$ cat src/rtl/cdb_writeback_queue_if.sv
// Result-collection and PRF-writeback bus shared by the functional units,
// the writeback queue and the register-file / wake-up consumers.
interface cdb_writeback_queue_if #(
  parameter int N_FU  = 4,
  parameter int DEPTH = 8,
  parameter int ROB_W = 5,
  parameter int PRN_W = 6
);
  logic                             flush;
  logic [N_FU-1:0]                  fu_valid;
  logic [N_FU-1:0][PRN_W-1:0]       fu_prn;
  logic [N_FU-1:0][31:0]            fu_data;
  logic [N_FU-1:0][ROB_W-1:0]       fu_rob_idx;
  logic                             fu_ready;
  logic [1:0]                       wr_en;
  logic [1:0][PRN_W-1:0]            wr_idx;
  logic [1:0][31:0]                 wr_data;
  logic [1:0][ROB_W-1:0]            cdb_rob_idx;
  logic [$clog2(DEPTH):0]           count;

  modport master (
    output flush, fu_valid, fu_prn, fu_data, fu_rob_idx,
    input  fu_ready, wr_en, wr_idx, wr_data, cdb_rob_idx, count
  );

  modport slave (
    input  flush, fu_valid, fu_prn, fu_data, fu_rob_idx,
    output fu_ready, wr_en, wr_idx, wr_data, cdb_rob_idx, count
  );
endinterface

$ cat src/rtl/cdb_writeback_queue.sv
// Circular buffer that funnels up to N_FU completed results per cycle into the
// two PRF write ports, oldest first, and broadcasts their ROB tags.
module cdb_writeback_queue #(
  parameter int N_FU  = 4,
  parameter int DEPTH = 8,
  parameter int ROB_W = 5,
  parameter int PRF   = 64,
  parameter int PRN_W = $clog2(PRF)
) (
  input  logic                 clock,
  input  logic                 reset,
  cdb_writeback_queue_if.slave bus
);
  localparam int PW = $clog2(DEPTH);
  localparam int CW = PW + 1;
  localparam int AW = $clog2(N_FU + 1);

  logic [PRN_W-1:0] ent_prn  [DEPTH];
  logic [31:0]      ent_data [DEPTH];
  logic [ROB_W-1:0] ent_rob  [DEPTH];

  logic [PW-1:0] head;
  logic [PW-1:0] tail;
  logic [CW-1:0] count;
  logic [CW-1:0] count_next;

  logic          ready;
  logic [N_FU-1:0] accept;
  logic [AW-1:0] num_acc;
  logic [PW-1:0] slot [N_FU];
  logic [1:0]    wr_en;
  logic [1:0]    num_pop;
  logic [PW-1:0] head_p1;

  // Readiness looks only at registered occupancy so it never depends on pops.
  always_comb begin
    ready   = (count <= CW'(DEPTH - N_FU));
    accept  = bus.fu_valid & {N_FU{ready & ~bus.flush}};
    num_acc = '0;
    for (int i = 0; i < N_FU; i++) begin
      slot[i] = tail + PW'(num_acc);
      if (accept[i]) num_acc = num_acc + AW'(1);
    end
    wr_en[0]   = (count != '0) && !bus.flush;
    wr_en[1]   = (count >= CW'(2)) && !bus.flush;
    num_pop    = {1'b0, wr_en[0]} + {1'b0, wr_en[1]};
    head_p1    = head + PW'(1);
    count_next = count + CW'(num_acc) - CW'(num_pop);
  end

  assign bus.fu_ready       = ready;
  assign bus.count          = count;
  assign bus.wr_en          = wr_en;
  assign bus.wr_idx[0]      = wr_en[0] ? ent_prn[head]     : '0;
  assign bus.wr_data[0]     = wr_en[0] ? ent_data[head]    : '0;
  assign bus.cdb_rob_idx[0] = wr_en[0] ? ent_rob[head]     : '0;
  assign bus.wr_idx[1]      = wr_en[1] ? ent_prn[head_p1]  : '0;
  assign bus.wr_data[1]     = wr_en[1] ? ent_data[head_p1] : '0;
  assign bus.cdb_rob_idx[1] = wr_en[1] ? ent_rob[head_p1]  : '0;

  always_ff @(posedge clock or negedge reset) begin
    if (!reset) begin
      head  <= '0;
      tail  <= '0;
      count <= '0;
      for (int d = 0; d < DEPTH; d++) begin
        ent_prn[d]  <= '0;
        ent_data[d] <= '0;
        ent_rob[d]  <= '0;
      end
    end else if (bus.flush) begin
      head  <= '0;
      tail  <= '0;
      count <= '0;
    end else begin
      for (int i = 0; i < N_FU; i++) begin
        if (accept[i]) begin
          ent_prn[slot[i]]  <= bus.fu_prn[i];
          ent_data[slot[i]] <= bus.fu_data[i];
          ent_rob[slot[i]]  <= bus.fu_rob_idx[i];
        end
      end
      head  <= head + PW'(num_pop);
      tail  <= tail + PW'(num_acc);
      count <= count_next;
    end
  end
endmodule

$ cat src/flat_wrapper.sv
// flat-port wrapper written by rule: the top's interface ports become plain ports
module cdb_writeback_queue_flat 
#(
  parameter int N_FU  = 4,
  parameter int DEPTH = 8,
  parameter int ROB_W = 5,
  parameter int PRF   = 64,
  parameter int PRN_W = $clog2(PRF)
)
  (clock, reset, bus_flush, bus_fu_valid, bus_fu_prn, bus_fu_data, bus_fu_rob_idx, bus_fu_ready, bus_wr_en, bus_wr_idx, bus_wr_data, bus_cdb_rob_idx, bus_count);
  cdb_writeback_queue_if #(.N_FU(N_FU), .DEPTH(DEPTH), .ROB_W(ROB_W), .PRN_W(PRN_W)) bus_i ();
  input  logic clock;
  input  logic reset;
  input wire logic [$bits(bus_i.flush)-1:0] bus_flush;
  input wire logic [$bits(bus_i.fu_valid)-1:0] bus_fu_valid;
  input wire logic [$bits(bus_i.fu_prn)-1:0] bus_fu_prn;
  input wire logic [$bits(bus_i.fu_data)-1:0] bus_fu_data;
  input wire logic [$bits(bus_i.fu_rob_idx)-1:0] bus_fu_rob_idx;
  output wire logic [$bits(bus_i.fu_ready)-1:0] bus_fu_ready;
  output wire logic [$bits(bus_i.wr_en)-1:0] bus_wr_en;
  output wire logic [$bits(bus_i.wr_idx)-1:0] bus_wr_idx;
  output wire logic [$bits(bus_i.wr_data)-1:0] bus_wr_data;
  output wire logic [$bits(bus_i.cdb_rob_idx)-1:0] bus_cdb_rob_idx;
  output wire logic [$bits(bus_i.count)-1:0] bus_count;
  assign bus_i.flush = bus_flush;
  assign bus_i.fu_valid = bus_fu_valid;
  assign bus_i.fu_prn = bus_fu_prn;
  assign bus_i.fu_data = bus_fu_data;
  assign bus_i.fu_rob_idx = bus_fu_rob_idx;
  assign bus_fu_ready = bus_i.fu_ready;
  assign bus_wr_en = bus_i.wr_en;
  assign bus_wr_idx = bus_i.wr_idx;
  assign bus_wr_data = bus_i.wr_data;
  assign bus_cdb_rob_idx = bus_i.cdb_rob_idx;
  assign bus_count = bus_i.count;
  cdb_writeback_queue #(.N_FU(N_FU), .DEPTH(DEPTH), .ROB_W(ROB_W), .PRF(PRF), .PRN_W(PRN_W)) u_core (.clock(clock), .reset(reset), .bus(bus_i));
endmodule
$ cat config.mk
export PLATFORM = asap7
export DESIGN_NAME = cdb_writeback_queue_flat
export DESIGN_NICKNAME = d
export VERILOG_FILES = /design/src/rtl/cdb_writeback_queue_if.sv /design/src/rtl/cdb_writeback_queue.sv /design/src/flat_wrapper.sv
export SDC_FILE = /design/constraint.sdc
export NUM_CORES = 2
export LEC_CHECK = 0
export ABC_CLOCK_PERIOD_IN_PS = 530
export CORE_ASPECT_RATIO = 2
export CORE_UTILIZATION = 30
export CORNER = BC
export CTS_BUF_LIST = BUFx2_ASAP7_75t_R
export CTS_CLUSTER_SIZE = 40
export DETAILED_ROUTE_END_ITERATION = 10
export DONT_BUFFER_PORTS = 1
export PLACE_DENSITY = 0.53
export SYNTH_ARGS = -nofsm -noshare
export SYNTH_HDL_FRONTEND = slang
export SYNTH_SLANG_ARGS = --single-unit
export TNS_END_PERCENT = 50
$ cat constraint.sdc
# times in ps, capacitances in fF
create_clock -name clock -period 530 [get_ports clock]
set_input_delay 79.5 -clock clock [delete_from_list [all_inputs] [get_ports clock]]
set_output_delay 79.5 -clock clock [all_outputs]
set_load 1 [all_outputs]
==> implementation parameters <==
Parameter                              Value

Cells and area
  Layout Nets    4500
  Syn-to-layout area delta    9.07%
  Ratio of cells with drive above 1 in the final layout    between 30 and 40%
  Post-layout utilization of the core    roughly a third
  Commonest cells after routing, fill and taps aside    BUFx2_ASAP7_75t_R, OA211x2_ASAP7_75t_R, DFFASRHQNx1_ASAP7_75t_R, TIEHIx1_ASAP7_75t_R, INVx1_ASAP7_75t_R
  Sequential cell area    ~130 sq um
  Most frequent standard cell in the layout excluding fill and tap cells    BUFx2_ASAP7_75t_R
  Area taken by multi-input logic gates    roughly 300 sq um
  Number of diodes    0
  Number of filler cells placed in the layout    between 8000 and 9000

Timing
  Setup TNS    0 ps
  Setup violation total in the final timing report    0
  Slew at the pin closest to its max-slew limit    352 ps
  RSZ-0062 raised after global routing    no
  Relative max-transition margin    -10.1%
  Final hold slack    7.53 ps
  Smallest setup slack after layout    roughly 16 ps
  Max Fclk    slightly below 2 GHz
  Period Utilization, post-route    96.9%
  Max-slew violations    52
  Min Clock Period, post-route    514 ps
  Setup Skew    9.99 ps
  Hold violation count in the final report    0

Worst hold path
  Type of the tightest min-delay check    input port to register

Setup path
  Count of buffer and inverter cells on the critical path    5
  Type of the worst setup path    register to register
  Largest delay share family, worst path    buffers and inverters
  Critical path cell sequence    AO21x2 > AND3x2 > AND3x1 > INVx1 > FAx1 > AND4x1 > BUFx6f > AOI221x1 > BUFx6f > AOI21x1 > BUFx2 > AOI22x1 > BUFx2
  Maximum single-stage delay on the critical path    around 66 ps
  Arrival time of the worst setup path    603 ps
  Crit path max-delay cell type    DFFASRHQNx1_ASAP7_75t_R
  Startpoint kind of the worst setup timing path    register
  Max FO, Critical Path    49
  Sort of element at the end of the critical path    register
  Required time at the endpoint of the critical path    approximately 620 ps

Synthesis
  Average cell area after synthesis    roughly 0.12 sq um
  Biggest area consumer among synthesized cells    DFFASRHQNx1_ASAP7_75t_R
  Cell types with the largest area share after synthesis    DFFASRHQNx1_ASAP7_75t_R, OA211x2_ASAP7_75t_R, BUFx2_ASAP7_75t_R, NAND2x1_ASAP7_75t_R, AO221x1_ASAP7_75t_R
  Synthesized flop and latch total    between 300 and 400
  Top-area cell type share of the netlist area    roughly 28%
  Number of instances in the synthesized netlist    3885
  Total number of yosys warnings    1
  Post-synth design cell area    slightly below 500 sq um
  Post-synthesis cell type count    50
  Sequential cell area fraction in the yosys report    between 20% and 30%

Route
  # DRC    0
  Initial DRT Pass Iterations    5
  M3 layer wire length in the routed design    ~13 mm
  Post-route M2 wirelength    a little over 7 mm
  Total routed wirelength    26.4 mm
  Detailed-routed wire length on M4    4.30 mm
  Count of antenna-violating nets left after detailed routing    0
  Via/cell ratio    around 11
  Count of vias placed by the detailed router    approximately 52000
  Routed wire per std cell    5.40 microns
  Drt initial violations    around 2100

Placed design
  Routability-driven placement congestion ratio    around 0.64
  Port buffer count    0
  Final HPWL from detailed placement    between 15 and 20 mm
  Post-Place Worst Slack    between 60 and 70 ps

GRT
  Wire length of the first global-routing pass    33.2 mm
  Tot GR Track Use    roughly 16%
  Vias in the first global route    between 40000 and 50000
  Largest net degree at the start of global routing    approximately 160
  Leftover overflow at the end of global routing    0

Job
  Number of max-capacitance violations reported    0

Floorplan
  Initial Util    between 30 and 40%
  Number of top-level design ports    between 200 and 300
  Area of the die    around 0.0018 sq mm
  Core area    about 0.0016 sq mm
  Row count    210
  Floorplan die height    roughly 59 microns
  Die X    between 30 and 40 microns

Power and ir drop
  Final Power    a little over 7 mW
  Worst vdd ir    between 0.004 and 0.005 V
  Static leakage    between 200 and 300 nW
  Power Density    around 13000 mW/mm^2

Run status
  Violated checks    slew limit
  Run status    finished with violations

Clocking
  Clk Latency, worst-skew pair    97 ps
  Number of CTS-inserted buffers    60
  CTS H-tree lvls    2
  Clock tree from TritonCTS    built
  Number of buffers on the longest clock path    3
  Clock slew at the register clock pins of the worst setup and hold paths    approximately 26 ps
  Post-CTS sizing    0
  Total clock sinks    roughly 350
  Library cell used as clock root buffer    BUFx2_ASAP7_75t_R
-- metal layers --
metal / part of all wire (%) / vias up / track usage, %
M4: 16 / 1357 / 7.17
M7: 0.15 / - / 0.104
M2: 27 / 28980 / 30.1
M5: 8.7 / 52 / 8.77
M3: 48 / 6511 / 34.0
M1: - / 15474 / -
M6: 0.16 / 12 / 0.138
-- sequential cells by signal, summed over array words and instances (netlist names) --
signal	flops
u_core.head	3
u_core.ent_data	256
u_core.ent_prn	48
u_core.tail	3
u_core.bus.count	4
u_core.ent_rob	40
-- final timing paths --
check                                    start                   end  slack [ps]  cells past startpoint
hold / removal               bus_fu_rob_idx[7]    u_core.ent_rob[32]           8                      2
max in group asynchronous                reset  u_core.ent_data[246]         297                      4
setup / recovery           u_core.bus.count[2]   u_core.ent_data[57]          16                     13
setup reg to reg           u_core.bus.count[2]   u_core.ent_data[57]          16                     13
hold reg to reg            u_core.ent_data[41]   u_core.ent_data[41]          43                      1
min in group asynchronous                reset   u_core.bus.count[3]          11                      3
-- through the flow --
step | std cells | cell area, sq um
floorplan | 4238 | 501
global placement | 4390 | 492
detailed placement | 4392 | 493
CTS | 4734 | 518
global route | 4883 | 529
finish | 4883 | 529
-- cells in the mapped netlist, drive strengths merged --
cell / count
AO31: 4
XOR2: 3
AO21: 256
NOR2: 44
AND2: 79
XNOR2: 15
OAI22: 59
AND5: 3
OA21: 151
DFFASRHQN: 354
AOI211: 1
OR2: 36
OA33: 1
OR3: 205
AO221: 158
BUF: 503
TIEHI: 1
MAJ: 3
AOI22: 35
OA222: 20
OR4: 64
FA: 3
OA31: 3
AOI21: 64
OA22: 126
AOI221: 2
OA221: 1
AND4: 70
AO33: 43
OAI21: 5
OR5: 3
AO22: 78
AO32: 183
NOR3: 5
NAND2: 319
AO222: 84
INV: 357
OA211: 384
NAND3: 2
AND3: 158
-- area by class of cell --
class	count	area share, %
multi-input cells	2670	56.3
clock buffers	80	1.10
tie cells	354	2.93
well taps	526	2.90
flip-flops and latches	354	25.4
repair buffers	521	8.18
inverters	357	2.96
clock inverters	21	0.245
-- where the power goes --
group | internal (mW) | total [mW] | switching [mW]
sequential | 1.73 | 2.19 | 0.454
clock | 0.214 | 0.662 | 0.448
combinational | 2.04 | 4.26 | 2.22
total | 3.99 | 7.11 | 3.12
-- cell families (layout without fill, tap and decap cells) --
kind of cell	Yosys count	count (layout)	share of synthesized area, %
fa+ha+maj	6	6	0.207
xor+xnor	18	18	0.601
simple gates	988	988	18.5
flops	354	354	27.7
compound gates	1658	1658	42.1
buf+inv	860	979	10.9
other cells	1	354	0.00901
-- repair_timing --
item | CTS | global route
setup endpoints to repair | 0 | 22
setup buffers | 0 | 5
hold buffers | 241 | 143
endpoints found under the hold margin | 355 | 120
(Power assumes the default switching activity.)
